==> src/rtl/multi_mode_counter_if.sv <==
// rtl/multi_mode_counter_if.sv - control/status bundle for multi_mode_counter (MULTI_MODE_COUNTER_CMP_EN adds compare)
interface multi_mode_counter_if #(
  parameter int WIDTH = 8
);
  logic             en;
  logic             up_dn;
  logic             clr;
  logic             ld;
  logic [WIDTH-1:0] d;
  logic             sat;
  logic [WIDTH-1:0] q;
  logic             tc;
  logic             ovf;
  logic             udf;
`ifdef MULTI_MODE_COUNTER_CMP_EN
  logic [WIDTH-1:0] cmp_val;
  logic             match;

  modport master (
    output en, up_dn, clr, ld, d, sat, cmp_val,
    input  q, tc, ovf, udf, match
  );

  modport slave (
    input  en, up_dn, clr, ld, d, sat, cmp_val,
    output q, tc, ovf, udf, match
  );
`else
  modport master (
    output en, up_dn, clr, ld, d, sat,
    input  q, tc, ovf, udf
  );

  modport slave (
    input  en, up_dn, clr, ld, d, sat,
    output q, tc, ovf, udf
  );
`endif
endinterface

==> src/rtl/multi_mode_counter.sv <==
// rtl/multi_mode_counter.sv - prescaled up/down counter with wrap/saturate, tc pulse, sticky flags
// Optional compare/match output enabled by defining MULTI_MODE_COUNTER_CMP_EN.
module multi_mode_counter #(
  parameter int          WIDTH    = 8,
  parameter int unsigned INIT_VAL = 0,
  parameter int unsigned MAX_VAL  = 2**WIDTH - 1,
  parameter int          PRESCALE = 1
) (
  input  logic                 clk,
  input  logic                 rst_b,
  multi_mode_counter_if.slave  bus
);

  localparam int unsigned    INIT_CL  = (INIT_VAL > MAX_VAL) ? MAX_VAL : INIT_VAL;
  localparam logic [WIDTH-1:0] MAX_Q  = MAX_VAL[WIDTH-1:0];
  localparam logic [WIDTH-1:0] INIT_Q = INIT_CL[WIDTH-1:0];
  localparam int             PW       = (PRESCALE > 1) ? $clog2(PRESCALE) : 1;
  // With PRESCALE=1 the prescaler is pinned at 0 == PRE_LAST, so step follows en.
  localparam logic [PW-1:0]  PRE_LAST = PW'(PRESCALE - 1);

  logic [WIDTH-1:0] q_q,   q_d;
  logic             tc_q,  tc_d;
  logic             ovf_q, ovf_d;
  logic             udf_q, udf_d;
  logic [PW-1:0]    pre_q, pre_d;
  logic             step;
  logic             moved;

  always_ff @(posedge clk or negedge rst_b) begin
    if (!rst_b) begin
      q_q   <= INIT_Q;
      tc_q  <= 1'b0;
      ovf_q <= 1'b0;
      udf_q <= 1'b0;
      pre_q <= '0;
    end else begin
      q_q   <= q_d;
      tc_q  <= tc_d;
      ovf_q <= ovf_d;
      udf_q <= udf_d;
      pre_q <= pre_d;
    end
  end

  always_comb begin
    q_d   = q_q;
    tc_d  = 1'b0;
    ovf_d = ovf_q;
    udf_d = udf_q;
    pre_d = pre_q;
    step  = 1'b0;
    moved = 1'b0;

    if (bus.clr) begin
      q_d   = INIT_Q;
      ovf_d = 1'b0;
      udf_d = 1'b0;
      pre_d = '0;
    end else if (bus.ld) begin
      q_d   = (bus.d > MAX_Q) ? MAX_Q : bus.d;
      pre_d = '0;
      moved = 1'b1;
    end else if (bus.en) begin
      if (pre_q == PRE_LAST) begin
        pre_d = '0;
        step  = 1'b1;
      end else begin
        pre_d = pre_q + PW'(1);
      end
    end

    if (step) begin
      moved = 1'b1;
      if (bus.up_dn) begin
        if (q_q >= MAX_Q) begin
          q_d   = bus.sat ? MAX_Q : '0;
          tc_d  = 1'b1;
          ovf_d = 1'b1;
        end else begin
          q_d = q_q + WIDTH'(1);
        end
      end else begin
        if (q_q == '0) begin
          q_d   = bus.sat ? '0 : MAX_Q;
          tc_d  = 1'b1;
          udf_d = 1'b1;
        end else begin
          q_d = q_q - WIDTH'(1);
        end
      end
    end
  end

  assign bus.q   = q_q;
  assign bus.tc  = tc_q;
  assign bus.ovf = ovf_q;
  assign bus.udf = udf_q;

`ifdef MULTI_MODE_COUNTER_CMP_EN
  logic match_q, match_d;

  // Pulse only on arrival at cmp_val, not while q sits on it.
  always_comb begin
    match_d = moved && (q_d == bus.cmp_val) && (q_d != q_q);
  end

  always_ff @(posedge clk or negedge rst_b) begin
    if (!rst_b) begin
      match_q <= 1'b0;
    end else begin
      match_q <= match_d;
    end
  end

  assign bus.match = match_q;
`endif

endmodule
==> src/flat_wrapper.sv <==
// flat-port wrapper written by rule: the top's interface ports become plain ports
module multi_mode_counter_flat 
#(
  parameter int          WIDTH    = 8,
  parameter int unsigned INIT_VAL = 0,
  parameter int unsigned MAX_VAL  = 2**WIDTH - 1,
  parameter int          PRESCALE = 1
)
  (clk, rst_b, bus_en, bus_up_dn, bus_clr, bus_ld, bus_d, bus_sat, bus_q, bus_tc, bus_ovf, bus_udf);
  multi_mode_counter_if #(.WIDTH(WIDTH)) bus_i ();
  input  logic clk;
  input  logic rst_b;
  input wire logic [$bits(bus_i.en)-1:0] bus_en;
  input wire logic [$bits(bus_i.up_dn)-1:0] bus_up_dn;
  input wire logic [$bits(bus_i.clr)-1:0] bus_clr;
  input wire logic [$bits(bus_i.ld)-1:0] bus_ld;
  input wire logic [$bits(bus_i.d)-1:0] bus_d;
  input wire logic [$bits(bus_i.sat)-1:0] bus_sat;
  output wire logic [$bits(bus_i.q)-1:0] bus_q;
  output wire logic [$bits(bus_i.tc)-1:0] bus_tc;
  output wire logic [$bits(bus_i.ovf)-1:0] bus_ovf;
  output wire logic [$bits(bus_i.udf)-1:0] bus_udf;
  assign bus_i.en = bus_en;
  assign bus_i.up_dn = bus_up_dn;
  assign bus_i.clr = bus_clr;
  assign bus_i.ld = bus_ld;
  assign bus_i.d = bus_d;
  assign bus_i.sat = bus_sat;
  assign bus_q = bus_i.q;
  assign bus_tc = bus_i.tc;
  assign bus_ovf = bus_i.ovf;
  assign bus_udf = bus_i.udf;
  multi_mode_counter #(.WIDTH(WIDTH), .INIT_VAL(INIT_VAL), .MAX_VAL(MAX_VAL), .PRESCALE(PRESCALE)) u_core (.clk(clk), .rst_b(rst_b), .bus(bus_i));
endmodule
==> config.mk <==
export PLATFORM = asap7
export DESIGN_NAME = multi_mode_counter_flat
export DESIGN_NICKNAME = d
export VERILOG_FILES = /design/src/rtl/multi_mode_counter_if.sv /design/src/rtl/multi_mode_counter.sv /design/src/flat_wrapper.sv
export SDC_FILE = /design/constraint.sdc
export NUM_CORES = 1
export LEC_CHECK = 0
export BUFFER_PORTS_ARGS = -buffer_cell BUFx2_ASAP7_75t_R
export CAP_MARGIN = 20
export CORE_ASPECT_RATIO = 0.75
export CORE_UTILIZATION = 30
export CORNER = TC
export DETAILED_ROUTE_END_ITERATION = 10
export PLACE_DENSITY_LB_ADDON = 0.08
export SLEW_MARGIN = 10
export SYNTH_ARGS = -nofsm -noshare
export SYNTH_HDL_FRONTEND = slang
export SYNTH_SLANG_ARGS = --single-unit
==> constraint.sdc <==
# times in ps, capacitances in fF
create_clock -name clk -period 269 [get_ports clk]
set_input_delay 0 -clock clk [delete_from_list [all_inputs] [get_ports clk]]
set_output_delay 0 -clock clk [all_outputs]
set_load 5 [all_outputs]
==> asap7_excerpts/config.mk <==
# Some lines of asap7/config.mk
# A value set with ?= is a default, which the design's own settings replace.
export DONT_USE_CELLS          = *x1p*_ASAP7* *xp*_ASAP7*
export DONT_USE_CELLS          += SDF* ICG*
export IO_PLACER_H             ?= M4
export IO_PLACER_V             ?= M5
export MIN_ROUTING_LAYER       ?= M2
export MIN_CLK_ROUTING_LAYER   ?= M4
export MAX_ROUTING_LAYER       ?= M7
==> asap7_excerpts/tech.lef <==
# Some lines of asap7/lef/asap7_tech_1x_201209.lef
LAYER M2
  TYPE ROUTING ;
  DIRECTION HORIZONTAL ;
  WIDTH 0.018 ;
  PITCH 0.045 0.036 ;
END M2
LAYER M3
  TYPE ROUTING ;
  DIRECTION VERTICAL ;
  PITCH 0.036 ;
  WIDTH 0.018 ;
END M3
LAYER M4
  TYPE ROUTING ;
  DIRECTION HORIZONTAL ;
  PITCH 0.048 ;
  WIDTH 0.024 ;
END M4
LAYER M5
  TYPE ROUTING ;
  DIRECTION VERTICAL ;
  PITCH 0.048 ;
  WIDTH 0.024 ;
END M5
LAYER M6
  TYPE ROUTING ;
  DIRECTION HORIZONTAL ;
  PITCH 0.064 ;
  WIDTH 0.032 ;
END M6
LAYER M7
  TYPE ROUTING ;
  DIRECTION VERTICAL ;
  PITCH 0.064 ;
  WIDTH 0.032 ;
  TYPE ROUTING ;
  DIRECTION VERTICAL ;
END M7
# Some lines of asap7/lef/asap7sc7p5t_28_R_1x_220121a.lef
SITE asap7sc7p5t
  CLASS CORE ;
  SIZE 0.054 BY 0.270 ;
END asap7sc7p5t
==> asap7_excerpts/setRC.tcl <==
# Some lines of asap7/setRC.tcl
# Resistance in kohm and capacitance in fF, per um of wire. Final timing uses extracted values instead.
set_layer_rc -layer M2 -resistance 4.62311E-02 -capacitance 1.84542E-01
set_layer_rc -layer M3 -resistance 3.63251E-02 -capacitance 1.53955E-01
set_layer_rc -layer M4 -resistance 2.03083E-02 -capacitance 1.89434E-01
set_layer_rc -layer M5 -resistance 1.93005E-02 -capacitance 1.71593E-01
set_layer_rc -layer M6 -resistance 1.18619E-02 -capacitance 1.76146E-01
set_layer_rc -layer M7 -resistance 1.25311E-02 -capacitance 1.47030E-01
set_wire_rc -signal -resistance 3.23151E-02 -capacitance 1.73323E-01
set_wire_rc -clock -resistance 5.13971E-02 -capacitance 1.44549E-01
==> asap7_excerpts/cells.lib <==
/* An excerpt, not the whole library; the values are those that the flow read. Cells: for some kinds
   of gate, the type with the most total area after synthesis (run 1). Some cells of the worst setup
   path after synthesis (run 1) are included. Delay tables are given for some arcs of that path. Of
   an arc's conditions, only those that set its delay on the path are kept. Further tables are
   examples, with their first few index points only. All files have the units and conditions of the
   first. Everything else is left out. */
/* asap7/lib/NLDM/asap7sc7p5t_AO_RVT_TT_nldm_211120.lib.gz */
library (asap7sc7p5t_AO_RVT_TT_nldm_211120) {
  delay_model : table_lookup;
  capacitive_load_unit (1,ff);
  leakage_power_unit : "1pW";
  time_unit : "1ps";
  voltage_unit : "1V";
  input_threshold_pct_fall : 50;
  input_threshold_pct_rise : 50;
  nom_temperature : 25;
  nom_voltage : 0.7;
  output_threshold_pct_fall : 50;
  output_threshold_pct_rise : 50;
  slew_lower_threshold_pct_fall : 10;
  slew_lower_threshold_pct_rise : 10;
  slew_upper_threshold_pct_fall : 90;
  slew_upper_threshold_pct_rise : 90;
  operating_conditions (PVT_0P7V_25C) {
    process : 1;
    temperature : 25;
    voltage : 0.7;
  }
  lu_table_template (delay_template_7x7_x1) {
    variable_1 : input_net_transition;
    variable_2 : total_output_net_capacitance;
  }
  cell (AO32x1_ASAP7_75t_R) {
    area : 0.11664;
    leakage_power () {
      value : 118.948;
    }
    pin (Y) {
      direction : output;
      function : "(A1 * A2 * A3) + (B1 * B2)";
      max_capacitance : 46.08;
    }
    pin (A1) {
      direction : input;
      capacitance : 0.502399;
      rise_capacitance : 0.498511;
      fall_capacitance : 0.502399;
    }
    pin (A2) {
      direction : input;
      capacitance : 0.416872;
      rise_capacitance : 0.416872;
      fall_capacitance : 0.413182;
    }
    pin (A3) {
      direction : input;
      capacitance : 0.465327;
      rise_capacitance : 0.465327;
      fall_capacitance : 0.461051;
    }
    pin (B1) {
      direction : input;
      capacitance : 0.443051;
      rise_capacitance : 0.443051;
      fall_capacitance : 0.443037;
    }
    pin (B2) {
      direction : input;
      capacitance : 0.401133;
      rise_capacitance : 0.401133;
      fall_capacitance : 0.395474;
    }
  }
  cell (AOI22x1_ASAP7_75t_R) {
    area : 0.1458;
    pin (Y) {
      direction : output;
      function : "(!A1 * !B1) + (!A1 * !B2) + (!A2 * !B1) + (!A2 * !B2)";
      max_capacitance : 46.08;
      timing () {
        related_pin : "B1";
        timing_sense : negative_unate;
        timing_type : combinational;
        when : "(!A1 * A2 * B2)";
        cell_rise (delay_template_7x7_x1) {
          index_1 ("5, 10, 20, 40, 80, 160, 320");
          index_2 ("0.72, 1.44, 2.88, 5.76, 11.52, 23.04, 46.08");
          values ( \
            "12.5369, 15.367, 20.9742, 32.1341, 54.4161, 98.921, 187.872", \
            "13.9653, 16.807, 22.4304, 33.6163, 55.8895, 100.389, 189.344", \
            "16.6124, 19.5234, 25.144, 36.3666, 58.6701, 103.122, 192.072", \
            "20.7776, 24.1448, 30.409, 41.6455, 64.0026, 108.611, 197.509", \
            "26.5023, 30.847, 38.2892, 51.5829, 74.8938, 119.463, 208.368", \
            "34.5226, 40.1649, 49.9238, 66.4103, 93.8982, 141.114, 230.361", \
            "46.2066, 53.2686, 66.1141, 87.4171, 121.917, 178.42, 273.676" \
          );
        }
      }
    }
    pin (A1) {
      direction : input;
      capacitance : 1.07125;
      rise_capacitance : 1.07125;
      fall_capacitance : 1.05369;
    }
    pin (A2) {
      direction : input;
      capacitance : 1.20547;
      rise_capacitance : 1.20541;
      fall_capacitance : 1.20547;
    }
    pin (B1) {
      direction : input;
      capacitance : 0.977455;
      rise_capacitance : 0.977455;
      fall_capacitance : 0.976512;
    }
    pin (B2) {
      direction : input;
      capacitance : 1.12135;
      rise_capacitance : 1.10734;
      fall_capacitance : 1.12135;
    }
  }
}
/* asap7/lib/NLDM/asap7sc7p5t_INVBUF_RVT_TT_nldm_220122.lib.gz */
library (asap7sc7p5t_INVBUF_RVT_TT_nldm_211120) {
  cell (INVx1_ASAP7_75t_R) {
    area : 0.04374;
    leakage_power () {
      value : 51.1588;
    }
    pin (Y) {
      direction : output;
      function : "!A";
      max_capacitance : 46.08;
    }
    pin (A) {
      direction : input;
      capacitance : 0.619928;
      rise_capacitance : 0.619928;
      fall_capacitance : 0.619647;
    }
  }
}
/* asap7/lib/NLDM/asap7sc7p5t_OA_RVT_TT_nldm_211120.lib.gz */
library (asap7sc7p5t_OA_RVT_TT_nldm_211120) {
  lu_table_template (delay_template_7x7_x1) {
    variable_1 : input_net_transition;
    variable_2 : total_output_net_capacitance;
  }
  cell (OA211x2_ASAP7_75t_R) {
    area : 0.11664;
    pin (Y) {
      direction : output;
      function : "(A1 * B * C) + (A2 * B * C)";
      max_capacitance : 92.16;
      timing () {
        related_pin : "C";
        timing_sense : positive_unate;
        timing_type : combinational;
        when : "(A1 * A2 * B)";
        cell_fall (delay_template_7x7_x1) {
          index_1 ("5, 10, 20, 40, 80, 160, 320");
          index_2 ("1.44, 2.88, 5.76, 11.52, 23.04, 46.08, 92.16");
          values ( \
            "37.0058, 41.0607, 47.5157, 58.1901, 77.7215, 115.512, 190.652", \
            "38.6479, 42.7264, 49.1665, 59.8445, 79.4002, 117.215, 192.336", \
            "42.104, 46.1781, 52.5883, 63.3702, 82.926, 120.724, 195.861", \
            "49.774, 53.8421, 60.2916, 71.0875, 90.6308, 128.458, 203.58", \
            "64.0913, 68.2256, 74.6866, 85.4773, 104.973, 142.811, 217.838", \
            "86.499, 91.0953, 98.195, 109.334, 129.061, 166.855, 241.953", \
            "118.42, 123.889, 131.769, 143.737, 163.894, 201.632, 276.585" \
          );
        }
      }
    }
    pin (A1) {
      direction : input;
      capacitance : 0.488092;
      rise_capacitance : 0.483123;
      fall_capacitance : 0.488092;
    }
    pin (A2) {
      direction : input;
      capacitance : 0.516908;
      rise_capacitance : 0.516651;
      fall_capacitance : 0.516908;
    }
    pin (B) {
      direction : input;
      capacitance : 0.393812;
      rise_capacitance : 0.393812;
      fall_capacitance : 0.387549;
    }
    pin (C) {
      direction : input;
      capacitance : 0.404454;
      rise_capacitance : 0.404454;
      fall_capacitance : 0.395856;
    }
  }
}
/* asap7/lib/NLDM/asap7sc7p5t_SEQ_RVT_TT_nldm_220123.lib */
library (asap7sc7p5t_SEQ_RVT_TT_nldm_220123) {
  power_lut_template (passive_power_template_7x1) {
    variable_1 : input_transition_time;
  }
  cell (DFFASRHQNx1_ASAP7_75t_R) {
    area : 0.37908;
    leakage_power () {
      value : 288.555;
    }
    pin (QN) {
      direction : output;
      function : "IQN";
      max_capacitance : 46.08;
    }
    pin (CLK) {
      direction : input;
      capacitance : 0.462899;
      rise_capacitance : 0.462899;
      fall_capacitance : 0.461096;
      internal_power () {
        when : "(!D * !RESETN * !SETN * !QN)";
        rise_power (passive_power_template_7x1) {
          index_1 ("5, 10, 20");
          values ( \
            "0.267014, 0.264108, 0.259228" \
          );
        }
      }
    }
    pin (D) {
      direction : input;
      capacitance : 0.561679;
      rise_capacitance : 0.561679;
      fall_capacitance : 0.558755;
    }
    pin (RESETN) {
      direction : input;
      capacitance : 0.73979;
      rise_capacitance : 0.73979;
      fall_capacitance : 0.737324;
    }
    pin (SETN) {
      direction : input;
      capacitance : 1.07945;
      rise_capacitance : 1.07724;
      fall_capacitance : 1.07945;
    }
    ff (IQN,IQNN) {
      clear : "!SETN";
      clocked_on : "CLK";
      next_state : "!D";
      preset : "!RESETN";
    }
  }
}
/* asap7/lib/NLDM/asap7sc7p5t_SIMPLE_RVT_TT_nldm_211120.lib.gz */
library (asap7sc7p5t_SIMPLE_RVT_TT_nldm_211120) {
  lu_table_template (delay_template_7x7_x1) {
    variable_1 : input_net_transition;
    variable_2 : total_output_net_capacitance;
  }
  cell (OR3x1_ASAP7_75t_R) {
    area : 0.08748;
    pin (Y) {
      direction : output;
      function : "(A) + (B) + (C)";
      max_capacitance : 46.08;
      timing () {
        related_pin : "C";
        timing_sense : positive_unate;
        timing_type : combinational;
        cell_fall (delay_template_7x7_x1) {
          index_1 ("5, 10, 20, 40, 80, 160, 320");
          index_2 ("0.72, 1.44, 2.88, 5.76, 11.52, 23.04, 46.08");
          values ( \
            "27.9606, 31.5357, 37.4773, 47.77, 66.8839, 104.335, 178.991", \
            "29.074, 32.6708, 38.621, 48.8835, 68.0187, 105.477, 180.134", \
            "31.1625, 34.7543, 40.6799, 50.9759, 70.111, 107.56, 182.219", \
            "34.8504, 38.4776, 44.4442, 54.7112, 73.8859, 111.315, 185.969", \
            "40.131, 43.9123, 50.0861, 60.5315, 79.814, 117.305, 191.944", \
            "47.9471, 51.9898, 58.5046, 69.3361, 88.8213, 126.511, 201.259", \
            "60.1479, 64.6324, 71.6151, 82.9485, 102.859, 140.383, 215.225" \
          );
        }
      }
    }
    pin (A) {
      direction : input;
      capacitance : 0.591509;
      rise_capacitance : 0.591509;
      fall_capacitance : 0.589412;
    }
    pin (B) {
      direction : input;
      capacitance : 0.553062;
      rise_capacitance : 0.541743;
      fall_capacitance : 0.553062;
    }
    pin (C) {
      direction : input;
      capacitance : 0.553348;
      rise_capacitance : 0.540973;
      fall_capacitance : 0.553348;
    }
  }
}
Word level (Yosys, flattened, before mapping)
Index checks and enable logic that the tools add are counted.

Register bits: 12. Bits of input ports: 15. Output and inout port bits: 11. Word-level logic and storage cells: 40.

Add/subtract/negate cells: 3. Magnitude comparators: 1. Multiplexer cells: 28. Reduce and logical (&&, ||, !) cells: 3.

Operator list (number): $mux W8 (8); $mux W1 (20); $add A8 B1 Y8 const B (1); $ge A8 B8 Y1 const B (1); $logic_not A8 Y1 (1); $sub A8 B1 Y8 const B (1); $reduce_bool A3 Y1 (2); $add A1 B1 Y1 const B (1).

Longest topological paths before layout
Gate-level depths: netlist (run 1).

Depth in word-level cells: 5. Depth in mapped cells: 7. Depth with buffers taken out: 5.

Least setup slack after synthesis (run 1)
OpenSTA, ideal clock, no wires.

Path type: register to register. From: register u_core.q_q[3], in the netlist u_core.bus.q[3]. To: register u_core.q_q[3], in the netlist u_core.bus.q[3]. Setup time: 27.0 ps. Data arrival time: 274.3 ps. Data required time: 242.0 ps. Setup slack: -32.4 ps. Stages on the path, launching flop included: 8. Buffers on the path: 2. Clock period less this slack: 301.4 ps. Path through: DFFASRHQNx1 -> BUFx6f -> OR5x1 -> BUFx3 -> OR3x1 -> OA33x2 -> OA211x2 -> AOI22x1.

Cells in the longest elaborated chain, start to end: 4. Elaborated cells between the ends (all ways): 8. Classes of those cells: 2 x add/sub; 1 x order compare; 4 x mux; 1 x reduce/logical.

Ends and longest elaborated chain: from (decl) (RTL line multi_mode_counter.sv:21) `logic [WIDTH-1:0] q_q, q_d;`; from (signal assigned) (RTL line multi_mode_counter.sv:37) `q_q <= q_d;`; $sub A8 B1 Y8, or another cell as far along (RTL line multi_mode_counter.sv:88) `q_d = q_q - WIDTH'(1);`; $mux W8, on equally long branches (RTL line multi_mode_counter.sv:83, multi_mode_counter.sv:75); $mux W8 * (RTL line multi_mode_counter.sv:74) `if (bus.up_dn) begin`; $mux W8 * (RTL line multi_mode_counter.sv:72) `if (step) begin`.

Every way passes the cells marked *; elsewhere a longest branch is shown, timed or not. A chain may end at the register's enable or synchronous reset.

Worst setup path after layout (run 1)
From: register u_core.q_q[2], in the netlist u_core.bus.q[2]. To: register u_core.q_q[7], in the netlist u_core.bus.q[7].

Same word-level chain as after synthesis.

The excerpt's cells in the synthesized netlist (run 1)
Instances and area: DFFASRHQNx1 (number 11, total area 4.170 sq um); AO32x1 (number 7, total area 0.816 sq um); INVx1 (number 18, total area 0.787 sq um); OA211x2 (number 4, total area 0.467 sq um); AOI22x1 (number 3, total area 0.437 sq um); OR3x1 (number 3, total area 0.262 sq um); types not in the excerpt (24) (number 72, total area 7.582 sq um); all cells (number 118, total area 14.522 sq um).

Cell delays on the worst setup path before layout (run 1)
OpenSTA, ideal clock, no wires.

Path type: register to register. Launch clock arrival: 0.0 ps.

Arc by arc: DFFASRHQNx1 (arc CLK to QN, transitions rise to fall, input slew 0.0 ps, load capacitance 1.20 fF, arc delay 54.5 ps, arrival at the output 54.5 ps); BUFx6f (arc A to Y, transitions fall to fall, input slew 25.6 ps, load capacitance 5.20 fF, arc delay 24.8 ps, arrival at the output 79.3 ps); OR5x1 (arc D to Y, transitions fall to fall, input slew 11.0 ps, load capacitance 0.63 fF, arc delay 45.5 ps, arrival at the output 124.7 ps); BUFx3 (arc A to Y, transitions fall to fall, input slew 15.5 ps, load capacitance 5.25 fF, arc delay 25.7 ps, arrival at the output 150.4 ps); OR3x1 (arc C to Y, transitions fall to fall, input slew 16.4 ps, load capacitance 0.55 fF, arc delay 29.6 ps, arrival at the output 179.9 ps); OA33x2 (arc B1 to Y, transitions fall to fall, input slew 11.2 ps, load capacitance 1.80 fF, arc delay 39.8 ps, arrival at the output 219.7 ps); OA211x2 (arc C to Y, transitions fall to fall, input slew 18.3 ps, load capacitance 0.98 fF, arc delay 40.2 ps, arrival at the output 259.9 ps); AOI22x1 (arc B1 to Y, transitions fall to rise, input slew 14.0 ps, load capacitance 0.56 fF, arc delay 14.4 ps, arrival at the output 274.3 ps).

Data arrival time: 274.3 ps. Data required time: 242.0 ps. Setup slack: -32.4 ps.

==> reports/qor.json, run 1 <==
{
  "clocking": {
    "clkTransAtPathRegs_ps": 23,
    "post-cts-setup-buffers": 0,
    "clock_tree_from_tritoncts": "built",
    "cts-buffers-inserted": 3,
    "clock_latency_reported_for_the_late_side_of_the_worst_skew_pair_ps": 41,
    "htreeDepth": 1,
    "clock_path_buffers": 2,
    "ctsRootBufferMaster": "BUFx2_ASAP7_75t_R",
    "clkSinkCount": 11
  },
  "power": {
    "p_per_area_mw_per_mm2": 7490,
    "total_leakage_power_uw": 0.0139,
    "vdd_ir_drop_max_mv": 2.15
  },
  "worst_setup_path": {
    "crit_slowest_cell": "DFFASRHQNx1_ASAP7_75t_R",
    "timing.critical_path.required_ps": 307,
    "crit_top_cell": "OR5x1_ASAP7_75t_R",
    "critical_path.top_delay_family": "simple AND/OR/NAND/NOR gates",
    "cpPeakStageDelay_ps": 64,
    "critical_path.cell_chain": "OR5x1 -> OR5x1 -> OA211x2 -> AO21x1 -> OR4x1",
    "path_buf_inv": 0,
    "critPathLaunchType": "flip-flop",
    "cp.arrival_ps": 304,
    "critical_path.max_fanout": 3,
    "critPathCaptureType": "flip-flop",
    "critPathKind": "reg -> reg"
  },
  "sta": {
    "rsz0062_at_grt": "true",
    "clock_skew_ps": 3.26,
    "timing_worst_slew_pin_value_ps": 69.7,
    "max_slew_margin_pct": 78.2,
    "report.final.setup_viol": 0,
    "worst_slack_ps": 2.48,
    "finalHoldViolCount": 0,
    "timing.fmax_ghz": 3.75,
    "min_period_ps": 267,
    "drv_slew": 0,
    "fin_crit_sh_pct": 99.1
  },
  "cells_and_area": {
    "areaGrowthSynthToFinish_pct": 30.8,
    "fillerInstances": 295,
    "layout.core_utilization_pct": 40.0,
    "antennaDiodeCount": 0,
    "final_layout_size_suffix_gt1_share_pct": 38.6,
    "finalNonFillerCells": 210,
    "finish.net_count": 182
  },
  "floorplan": {
    "floorplan.rows": 22,
    "die_area_um2": 80.5,
    "initial_core_util_pct": 30.6,
    "fp.coreArea_um2": 47.5,
    "pin_count": 26,
    "die_h_um": 8.03,
    "dieWidth_um": 10.0
  },
  "synth": {
    "syn_area_um2": 14.5,
    "yosysWarnings": 1,
    "synth-compound-area-share_pct": 31.1,
    "synth_adder_area_share_pct": 0,
    "avgSynthCellArea_um2": 0.123,
    "synth_comb_area_leader": "compound AO/OA/AOI/OAI gates",
    "yosys.cell_types.count": 30,
    "synth_simple_gate_area_share_pct": 24.1,
    "ys_seq_elements": 11,
    "synth-seq-area-share_pct": 28.7,
    "synth_cells": 118,
    "synth-xor-area-share_pct": 4.42
  },
  "global_route": {
    "maximum_number_of_pins_on_one_net_before_global_route_repair": 12,
    "grtUsagem3_pct": 10.1,
    "grt_util_overall_pct": 5.77,
    "grt_pass1_wl_um": 599,
    "groute.layer.m2.usage_pct": 14.2,
    "globalRoute.totalOverflow": 0,
    "via_count_of_the_first_global_routing_pass": 1224,
    "grt_util_m4_pct": 2.44,
    "gr-max-usage-layer": "M2"
  },
  "run": {
    "max-cap-violations": 0
  },
  "drt": {
    "drt-m2-wl_um": 156,
    "route.vias.total": 1348,
    "initialDrtViolationCount": 24,
    "drtPass1Iterations": 3,
    "wl_per_cell_um": 1.74,
    "totalWireLength_um": 365,
    "dr_wl_m3_um": 156,
    "post-route-drc-count": 0,
    "detail_route.vias_per_cell": 6.42,
    "ant_nets": 0,
    "wire_length_on_m4_um": 39
  },
  "placement": {
    "dp_worst_setup_slack_ps": 0.410,
    "place.port_buffers": 25,
    "place_inst": 200,
    "dp.final_hpwl_um": 292,
    "gp_routability_congestion": 0.490
  },
  "worst_hold_path": {
    "worstHoldPathType": "in -> async"
  },
  "outcome": {
    "outcome": "complete, no violations"
  }
}
[cells by family (layout without fill, tap and decap cells)]
| family | count (synthesis) | after routing |
|---|---|---|
| AO/OA/AOI/OAI | 40 | 40 |
| AND/OR/NAND/NOR | 35 | 35 |
| buffers and inverters | 27 | 65 |
| flip-flops | 11 | 11 |
| XOR/XNOR | 4 | 4 |
| other | 1 | 11 |
[power by group]
group,leakage (µW),switching (µW),internal [µW]
registers,0.00169,2.50,35.9
clock network,0.000273,16.7,15.1
logic,0.0119,39.7,32.4
total,0.0139,58.8,83.4
[flip-flops by register name (all words and copies together) (netlist names)]
register,cells
u_core.bus.udf,1
u_core.bus.ovf,1
u_core.bus.tc,1
u_core.bus.q,8
[worst paths after layout]
kind                            startpoint              end  slack (ps)  cells past startpoint
max                        u_core.bus.q[2]  u_core.bus.q[7]           2                      5
min                                  rst_b  u_core.bus.q[7]           2                      4
max reg2reg                u_core.bus.q[2]  u_core.bus.q[7]           2                      5
min reg2reg                 u_core.bus.ovf   u_core.bus.ovf          67                      2
max in group asynchronous            rst_b  u_core.bus.q[1]         247                      4
min in group clk                   bus_clr   u_core.bus.ovf           2                      3
[placed cells by master, fill, tap and decap left out]
cell type	netlist	layout
AND2x2_ASAP7_75t_R	2	2
TIEHIx1_ASAP7_75t_R	1	11
AND5x1_ASAP7_75t_R	2	2
OA211x2_ASAP7_75t_R	4	4
OA21x2_ASAP7_75t_R	5	5
AO21x1_ASAP7_75t_R	9	9
BUFx3_ASAP7_75t_R	1	12
OR5x1_ASAP7_75t_R	2	2
OA33x2_ASAP7_75t_R	1	1
AO221x1_ASAP7_75t_R	2	2
OR3x1_ASAP7_75t_R	3	3
AND3x1_ASAP7_75t_R	5	5
XNOR2x2_ASAP7_75t_R	3	3
AOI21x1_ASAP7_75t_R	6	6
OR4x1_ASAP7_75t_R	3	3
INVx1_ASAP7_75t_R	18	18
NOR3x1_ASAP7_75t_R	2	2
OAI21x1_ASAP7_75t_R	2	2
DFFASRHQNx1_ASAP7_75t_R	11	11
NAND3x1_ASAP7_75t_R	1	1
BUFx2_ASAP7_75t_R	5	35
AND4x2_ASAP7_75t_R	0	1
AOI22x1_ASAP7_75t_R	3	3
AO22x1_ASAP7_75t_R	1	1
NOR2x1_ASAP7_75t_R	3	3
XOR2x2_ASAP7_75t_R	1	1
AO32x1_ASAP7_75t_R	7	7
AND4x1_ASAP7_75t_R	4	3
NAND2x1_ASAP7_75t_R	8	8
[metrics by stage]
stage / total power, µW / instance area (µm²) / hold WS [ps] / TNS (ps)
2_1_floorplan: 92.8 / 15.0 / -21.2 / -95.3
3_3_place_gp: 110 / 18.3 / 4.72 / 0
3_5_place_dp: 110 / 18.3 / 5.15 / 0
4_1_cts: 142 / 18.9 / 0.0919 / 0
5_1_grt: 148 / 19.0 / 0.932 / -5.24
6_report: 142 / 19.0 / 2.33 / 0
[routing by layer]
metal  vias up  part of all wire [%]
M4          11                    11
M2         740                    43
M7           -                     0
M5           0                   3.3
M1         516                     -
M6           0                     0
M3          81                    43
[worst min-delay path, stage by stage]
cell               delay (ps)
BUFx2_ASAP7_75t_R          13
BUFx2_ASAP7_75t_R          15
BUFx2_ASAP7_75t_R          16
BUFx2_ASAP7_75t_R          33
[cell usage after synthesis]
cell,n,area share (%)
TIEHIx1_ASAP7_75t_R,1,0.30
AO221x1_ASAP7_75t_R,2,2.0
OA33x2_ASAP7_75t_R,1,1.0
AO32x1_ASAP7_75t_R,7,5.6
BUFx6f_ASAP7_75t_R,2,2.0
AO21x1_ASAP7_75t_R,9,5.4
BUFx3_ASAP7_75t_R,1,0.60
AND3x1_ASAP7_75t_R,5,3.0
NOR3x1_ASAP7_75t_R,2,2.2
AOI21x1_ASAP7_75t_R,6,4.8
BUFx4f_ASAP7_75t_R,1,0.80
AOI22x1_ASAP7_75t_R,3,3.0
NOR2x1_ASAP7_75t_R,3,1.8
OR5x1_ASAP7_75t_R,2,1.6
DFFASRHQNx1_ASAP7_75t_R,11,29
OA21x2_ASAP7_75t_R,5,3.5
INVx1_ASAP7_75t_R,18,5.4
OAI21x1_ASAP7_75t_R,2,1.6
AND2x2_ASAP7_75t_R,2,1.2
AND5x1_ASAP7_75t_R,2,1.6
AO22x1_ASAP7_75t_R,1,0.90
OR4x1_ASAP7_75t_R,3,2.1
OA211x2_ASAP7_75t_R,4,3.2
BUFx2_ASAP7_75t_R,5,2.5
NAND3x1_ASAP7_75t_R,1,1.1
AND4x1_ASAP7_75t_R,4,2.8
XNOR2x2_ASAP7_75t_R,3,3.3
XOR2x2_ASAP7_75t_R,1,1.1
OR3x1_ASAP7_75t_R,3,1.8
NAND2x1_ASAP7_75t_R,8,4.8
[layout make-up]
cell class | instances | area [µm²] | area share, %
clock buffers | 4 | 0.292 | 1.53
inverters | 18 | 0.787 | 4.14
multi-input cells | 79 | 8.68 | 45.7
flip-flops and latches | 11 | 4.17 | 21.9
well taps | 44 | 1.28 | 6.75
tie cells | 11 | 0.481 | 2.53
repair buffers | 43 | 3.31 | 17.4
[timing repair]
action | CTS | global route
endpoints found under the hold margin | 13 | 1
resized for setup | 0 | 1
hold buffers | 5 | 1
endpoints found under the setup margin | 0 | 4
Power figures use the tool's default switching activity.
==> run 2, diff against run 1 <==
==> constraint.sdc (replaced) <==
# times in ps, capacitances in fF
create_clock -name clk -period 280 [get_ports clk]
set_input_delay 0 -clock clk [delete_from_list [all_inputs] [get_ports clk]]
set_output_delay 0 -clock clk [all_outputs]
set_load 5 [all_outputs]
==> run 2 against run 1 <==
Net effect: die area unchanged; worst setup slack improved by 2.4 ps; clock-buffer cell count unchanged; sequential power decreased by 2%; non-clock buffer count decreased by 4; clock power decreased by 6%; register-to-register slack improved by 2 ps; core utilization decreased by 0.71 points; flip-flop and latch count unchanged; cell count decreased by 1.9%; total power decreased by 6.2%; largest cell class unchanged; largest power group unchanged; highest routed layer unchanged.
==> reports/qor.json, run 2 (same netlist as run 1, synthesis figures left out) <==
{
  "placement": {
    "place_inst": 198,
    "place.port_buffers": 25,
    "gp_routability_congestion": 0.495,
    "dp.final_hpwl_um": 288
  },
  "global_route": {
    "globalRoute.totalOverflow": 0,
    "maximum_number_of_pins_on_one_net_before_global_route_repair": 12,
    "grt_pass1_wl_um": 597,
    "grt_util_overall_pct": 5.89,
    "via_count_of_the_first_global_routing_pass": 1241
  },
  "clocking": {
    "clock_tree_from_tritoncts": "built",
    "clkSinkCount": 11,
    "ctsRootBufferMaster": "BUFx2_ASAP7_75t_R",
    "clkTransAtPathRegs_ps": 21,
    "clock_latency_reported_for_the_late_side_of_the_worst_skew_pair_ps": 40,
    "htreeDepth": 1,
    "cts-buffers-inserted": 3,
    "clock_path_buffers": 2
  },
  "run": {
    "max-cap-violations": 0
  },
  "sta": {
    "totalNegativeSetupSlack_ps": 0,
    "report.final.setup_viol": 0,
    "clock_skew_ps": 2.63,
    "timing.fmax_ghz": 3.64,
    "rsz0062_at_grt": "false",
    "fin_crit_sh_pct": 98.2,
    "finalHoldViolCount": 0,
    "max_slew_margin_pct": 78.3,
    "min_period_ps": 275,
    "drv_slew": 0,
    "timing_worst_slew_pin_value_ps": 69.5
  },
  "drt": {
    "drtPass1Iterations": 4,
    "route.vias.total": 1330,
    "wire_length_on_m4_um": 32,
    "detail_route.vias_per_cell": 6.46,
    "dr_wl_m3_um": 152,
    "totalWireLength_um": 364,
    "drt-m2-wl_um": 164,
    "initialDrtViolationCount": 41,
    "ant_nets": 0,
    "post-route-drc-count": 0,
    "wl_per_cell_um": 1.77
  },
  "worst_setup_path": {
    "timing.critical_path.required_ps": 303,
    "critPathLaunchType": "flip-flop",
    "critical_path.max_fanout": 10,
    "critPathCaptureType": "flip-flop",
    "cp.arrival_ps": 298,
    "critPathKind": "reg -> reg"
  },
  "cells_and_area": {
    "fillerInstances": 272,
    "antennaDiodeCount": 0,
    "most_common_cell_after_layout_fill_and_taps_aside": "BUFx2_ASAP7_75t_R",
    "finalNonFillerCells": 206,
    "most-common-layout-cells": "BUFx2_ASAP7_75t_R (33), INVx1_ASAP7_75t_R (18), DFFASRHQNx1_ASAP7_75t_R (11), TIEHIx1_ASAP7_75t_R (11), BUFx3_ASAP7_75t_R (10)",
    "largest_register_ffs": 8,
    "finish.net_count": 178,
    "final_layout_size_suffix_gt1_share_pct": 36.4,
    "areaGrowthSynthToFinish_pct": 28.5
  },
  "power": {
    "seq_power_share_pct": 28.1,
    "vdd_ir_drop_max_mv": 1.96,
    "power.switching_uw": 55.4,
    "p_int_uw": 78.1,
    "clock_power_share_pct": 22.3,
    "combPwrFrac_pct": 49.6,
    "total_leakage_power_uw": 0.0134,
    "switching_share_pct": 41.5,
    "p_per_area_mw_per_mm2": 7150
  },
  "outcome": {
    "outcome": "complete, no violations"
  },
  "floorplan": {
    "die_area_um2": 80.5,
    "initial_core_util_pct": 30.6,
    "fp.coreArea_um2": 47.5,
    "dieWidth_um": 10.0,
    "pin_count": 26,
    "die_h_um": 8.03,
    "floorplan.rows": 22
  },
  "worst_hold_path": {
    "worstHoldPathType": "in -> reg"
  }
}
==> run 2: power groups by stage <==
| stage | Sequential [µW] | Clock [µW] | Combinational (µW) |
|---|---|---|---|
| global route | 37.8 | 32.1 | 69.4 |
| detailed placement | 38.4 | 0 | 65.3 |
| finish | 37.5 | 29.8 | 66.2 |
| floorplan | 36.8 | 0 | 52.3 |
| global placement | 38.3 | 0 | 65.7 |
| CTS | 37.5 | 30.2 | 66.4 |
==> run 2: path summary, 6_finish.rpt <==
kind / from / slack [ps] / end / cells after the start
setup reg to reg: u_core.bus.q[0] / 5 / u_core.bus.q[6] / 6
hold / removal: bus_d[0] / 0.8 / u_core.bus.q[0] / 4
min in group asynchronous: rst_b / 4 / u_core.bus.q[7] / 4
setup / recovery: u_core.bus.q[0] / 5 / u_core.bus.q[6] / 6
max in group asynchronous: rst_b / 259 / u_core.bus.tc / 4
hold reg to reg: u_core.bus.ovf / 67 / u_core.bus.ovf / 2
==> run 2: cell type report <==
class / instances / area (µm²) / area share [%]
timing repair buffer: 39 / 2.99 / 16.0
sequential: 11 / 4.17 / 22.3
tie: 11 / 0.481 / 2.58
clock buffer: 4 / 0.292 / 1.56
tap: 44 / 1.28 / 6.87
multi-input combinational: 79 / 8.66 / 46.4
inverter: 18 / 0.787 / 4.22
==> run 2: what timing repair did <==
item | CTS | global route
gates resized for setup | 0 | 0
hold buffers | 4 | 0
setup buffers | 0 | 0
hold endpoints to repair | 12 | 0
==> run 2: worst max-delay path, stage by stage (launching register included) <==
cell                     delay [ps]
DFFASRHQNx1_ASAP7_75t_R          61
BUFx3_ASAP7_75t_R                31
AND5x1_ASAP7_75t_R               54
AND3x1_ASAP7_75t_R               39
AO21x1_ASAP7_75t_R               24
AO221x1_ASAP7_75t_R              25
OA21x2_ASAP7_75t_R               22
==> run 2: layer usage <==
layer / vias to the layer above / GRT usage, % / share of wire [%]
M7: - / 0 / 0
M6: 0 / 0 / 0
M5: 0 / 2.14 / 3.8
M4: 16 / 1.88 / 8.8
M3: 79 / 9.61 / 42
M2: 727 / 15.4 / 45
M1: 508 / - / -
==> run 2: metrics by stage <==
step | total power, µW | hold WS [ps] | setup WS [ps] | utilization [%] | cell area, µm²
6_report | 134 | 0.752 | 4.92 | 39.3 | 18.7
5_1_grt | 139 | 0.161 | 0.528 | 39.3 | 18.7
4_1_cts | 134 | 0.0408 | 5.88 | 39.3 | 18.7
3_5_place_dp | 104 | 4.72 | 7.05 | 38.1 | 18.1
3_3_place_gp | 104 | 4.29 | 9.97 | 38.1 | 18.1
2_1_floorplan | 89.1 | -21.2 | -18.3 | - | 15.0
==> run 3, diff against run 2 <==
--- a/config.mk
+++ b/config.mk
@@ -12,6 +12,7 @@
 export CORNER = TC
 export DETAILED_ROUTE_END_ITERATION = 10
 export PLACE_DENSITY_LB_ADDON = 0.08
+export REMOVE_ABC_BUFFERS = 1
 export SLEW_MARGIN = 10
 export SYNTH_ARGS = -nofsm -noshare
 export SYNTH_HDL_FRONTEND = slang
==> run 3 against run 2 <==
Net effect: critical path depth down 1; register-to-register slack better by 2 ps; highest routed layer unchanged; combinational power up 2%; critical endpoint is now u_core.bus.q[3]; cell count up 1.5%; clock-buffer cell count unchanged.
==> reports/qor.json, run 3 (same netlist as run 1, synthesis figures left out) <==
{
  "global_route": {
    "maximum_number_of_pins_on_one_net_before_global_route_repair": 12,
    "via_count_of_the_first_global_routing_pass": 1260,
    "grt_pass1_wl_um": 616,
    "globalRoute.totalOverflow": 0,
    "grt_util_overall_pct": 6.02
  },
  "power": {
    "combPwrFrac_pct": 49.8,
    "vdd_ir_drop_max_mv": 2.06,
    "total_leakage_power_uw": 0.0137,
    "seq_power_share_pct": 27.6,
    "switching_share_pct": 41.8,
    "post-layout-total-power_uw": 135,
    "clock_power_share_pct": 22.6,
    "p_int_uw": 78.8,
    "p_per_area_mw_per_mm2": 7160,
    "power.switching_uw": 56.6
  },
  "run": {
    "max-cap-violations": 0
  },
  "drt": {
    "detail_route.vias_per_cell": 6.43,
    "totalWireLength_um": 376,
    "dr_wl_m3_um": 157,
    "post-route-drc-count": 0,
    "wire_length_on_m4_um": 47,
    "drt-m2-wl_um": 161,
    "drtPass1Iterations": 3,
    "initialDrtViolationCount": 32,
    "wl_per_cell_um": 1.80,
    "ant_nets": 0,
    "route.vias.total": 1343
  },
  "placement": {
    "place.port_buffers": 25,
    "dp.final_hpwl_um": 288,
    "gp_routability_congestion": 0.500,
    "post_dp_cell_area_um2": 18.1,
    "dp_worst_setup_slack_ps": 7.19
  },
  "floorplan": {
    "initial_core_util_pct": 30.6,
    "die_h_um": 8.03,
    "fp.coreArea_um2": 47.5,
    "pin_count": 26,
    "floorplan.rows": 22,
    "dieWidth_um": 10.0,
    "die_area_um2": 80.5
  },
  "sta": {
    "timing.fmax_ghz": 3.66,
    "report.final.setup_viol": 0,
    "rsz0062_at_grt": "false",
    "min_period_ps": 273,
    "worst_slack_ps": 6.72,
    "max_slew_margin_pct": 76.3,
    "drv_slew": 0,
    "clock_skew_ps": 2.78,
    "timing_worst_slew_pin_value_ps": 75.7,
    "fin_crit_sh_pct": 97.6,
    "finalHoldViolCount": 0
  },
  "clocking": {
    "clock_path_buffers": 2,
    "cts-buffers-inserted": 3,
    "ctsRootBufferMaster": "BUFx2_ASAP7_75t_R",
    "clkSinkCount": 11,
    "clock_latency_reported_for_the_late_side_of_the_worst_skew_pair_ps": 41,
    "clkTransAtPathRegs_ps": 22,
    "clock_tree_from_tritoncts": "built",
    "htreeDepth": 1
  },
  "worst_setup_path": {
    "critPathCaptureType": "flip-flop",
    "critical_path.max_fanout": 4,
    "timing.critical_path.required_ps": 302,
    "critPathLaunchType": "flip-flop",
    "critPathKind": "reg -> reg",
    "cp.arrival_ps": 295
  },
  "cells_and_area": {
    "most-common-layout-cells": "BUFx2_ASAP7_75t_R (36), INVx1_ASAP7_75t_R (18), DFFASRHQNx1_ASAP7_75t_R (11), TIEHIx1_ASAP7_75t_R (11)",
    "largest_register_ffs": 8,
    "antennaDiodeCount": 0,
    "most_common_cell_after_layout_fill_and_taps_aside": "BUFx2_ASAP7_75t_R",
    "postLayoutCellArea_um2": 18.9,
    "finish.net_count": 181,
    "final_layout_size_suffix_gt1_share_pct": 37.6,
    "areaGrowthSynthToFinish_pct": 30.2
  },
  "worst_hold_path": {
    "worstHoldPathType": "in -> async"
  },
  "outcome": {
    "outcome": "complete, no violations"
  }
}
==> run 3: repair_timing <==
item | in CTS | in global routing
setup buffers | 0 | 0
hold buffers | 7 | 0
resized for setup | 0 | 1
setup endpoints to repair | 0 | 1
endpoints found under the hold margin | 16 | 0
==> run 3: cell type report <==
| class | count | area (µm²) |
|---|---|---|
| multi-input combinational | 79 | 8.66 |
| fill | 267 | 28.6 |
| tap | 44 | 1.28 |
| tie | 11 | 0.481 |
| sequential | 11 | 4.17 |
| clock buffer | 4 | 0.292 |
| timing repair buffer | 42 | 3.24 |
| inverter | 18 | 0.787 |
==> run 3: critical path, stage by stage (launching register included) <==
cell	delay, ps
DFFASRHQNx1_ASAP7_75t_R	65
OR5x1_ASAP7_75t_R	57
OR3x1_ASAP7_75t_R	33
OA33x2_ASAP7_75t_R	42
OA211x2_ASAP7_75t_R	42
AOI22x1_ASAP7_75t_R	15
==> run 3: path summary, 6_finish.rpt <==
path	startpoint	to	slack (ps)	cells after the start
hold / removal	rst_b	u_core.bus.ovf	3	4
setup reg to reg	u_core.bus.q[0]	u_core.bus.q[3]	7	5
min in group clk	bus_d[7]	u_core.bus.q[7]	4	3
max in group asynchronous	rst_b	u_core.bus.q[2]	259	4
setup / recovery	u_core.bus.q[0]	u_core.bus.q[3]	7	5
hold reg to reg	u_core.bus.ovf	u_core.bus.ovf	67	2
==> run 3: metal layers <==
| metal | vias to the layer above | share of wire, % | GRT usage, % |
|---|---|---|---|
| M1 | 514 | - | - |
| M2 | 725 | 43 | 15.0 |
| M3 | 87 | 42 | 10.3 |
| M4 | 17 | 13 | 2.75 |
| M5 | 0 | 2.7 | 1.51 |
| M6 | 0 | 0 | 0 |
| M7 | - | 0 | 0 |
==> run 3: per-stage QoR <==
| step | util [%] | std cells | hold slack [ps] | setup TNS (ps) |
|---|---|---|---|---|
| after CTS | 39.8 | 209 | 3.30 | 0 |
| after floorplan | - | 119 | -21.2 | -140 |
| after global placement | 38.1 | 198 | 6.17 | 0 |
| after detailed placement | 38.1 | 198 | 5.62 | 0 |
| after global routing | 39.8 | 209 | 3.19 | 0 |
| final | 39.8 | 209 | 2.61 | 0 |
==> run 3: power by group through the flow <==
stage | clock (µW) | combinational, µW | sequential, µW
2_1_floorplan | 0 | 40.2 | 44.0
6_report | 30.6 | 67.4 | 37.3
3_3_place_gp | 0 | 65.6 | 38.2
4_1_cts | 31.1 | 67.4 | 37.3
5_1_grt | 33.1 | 70.4 | 37.6
3_5_place_dp | 0 | 65.5 | 38.1
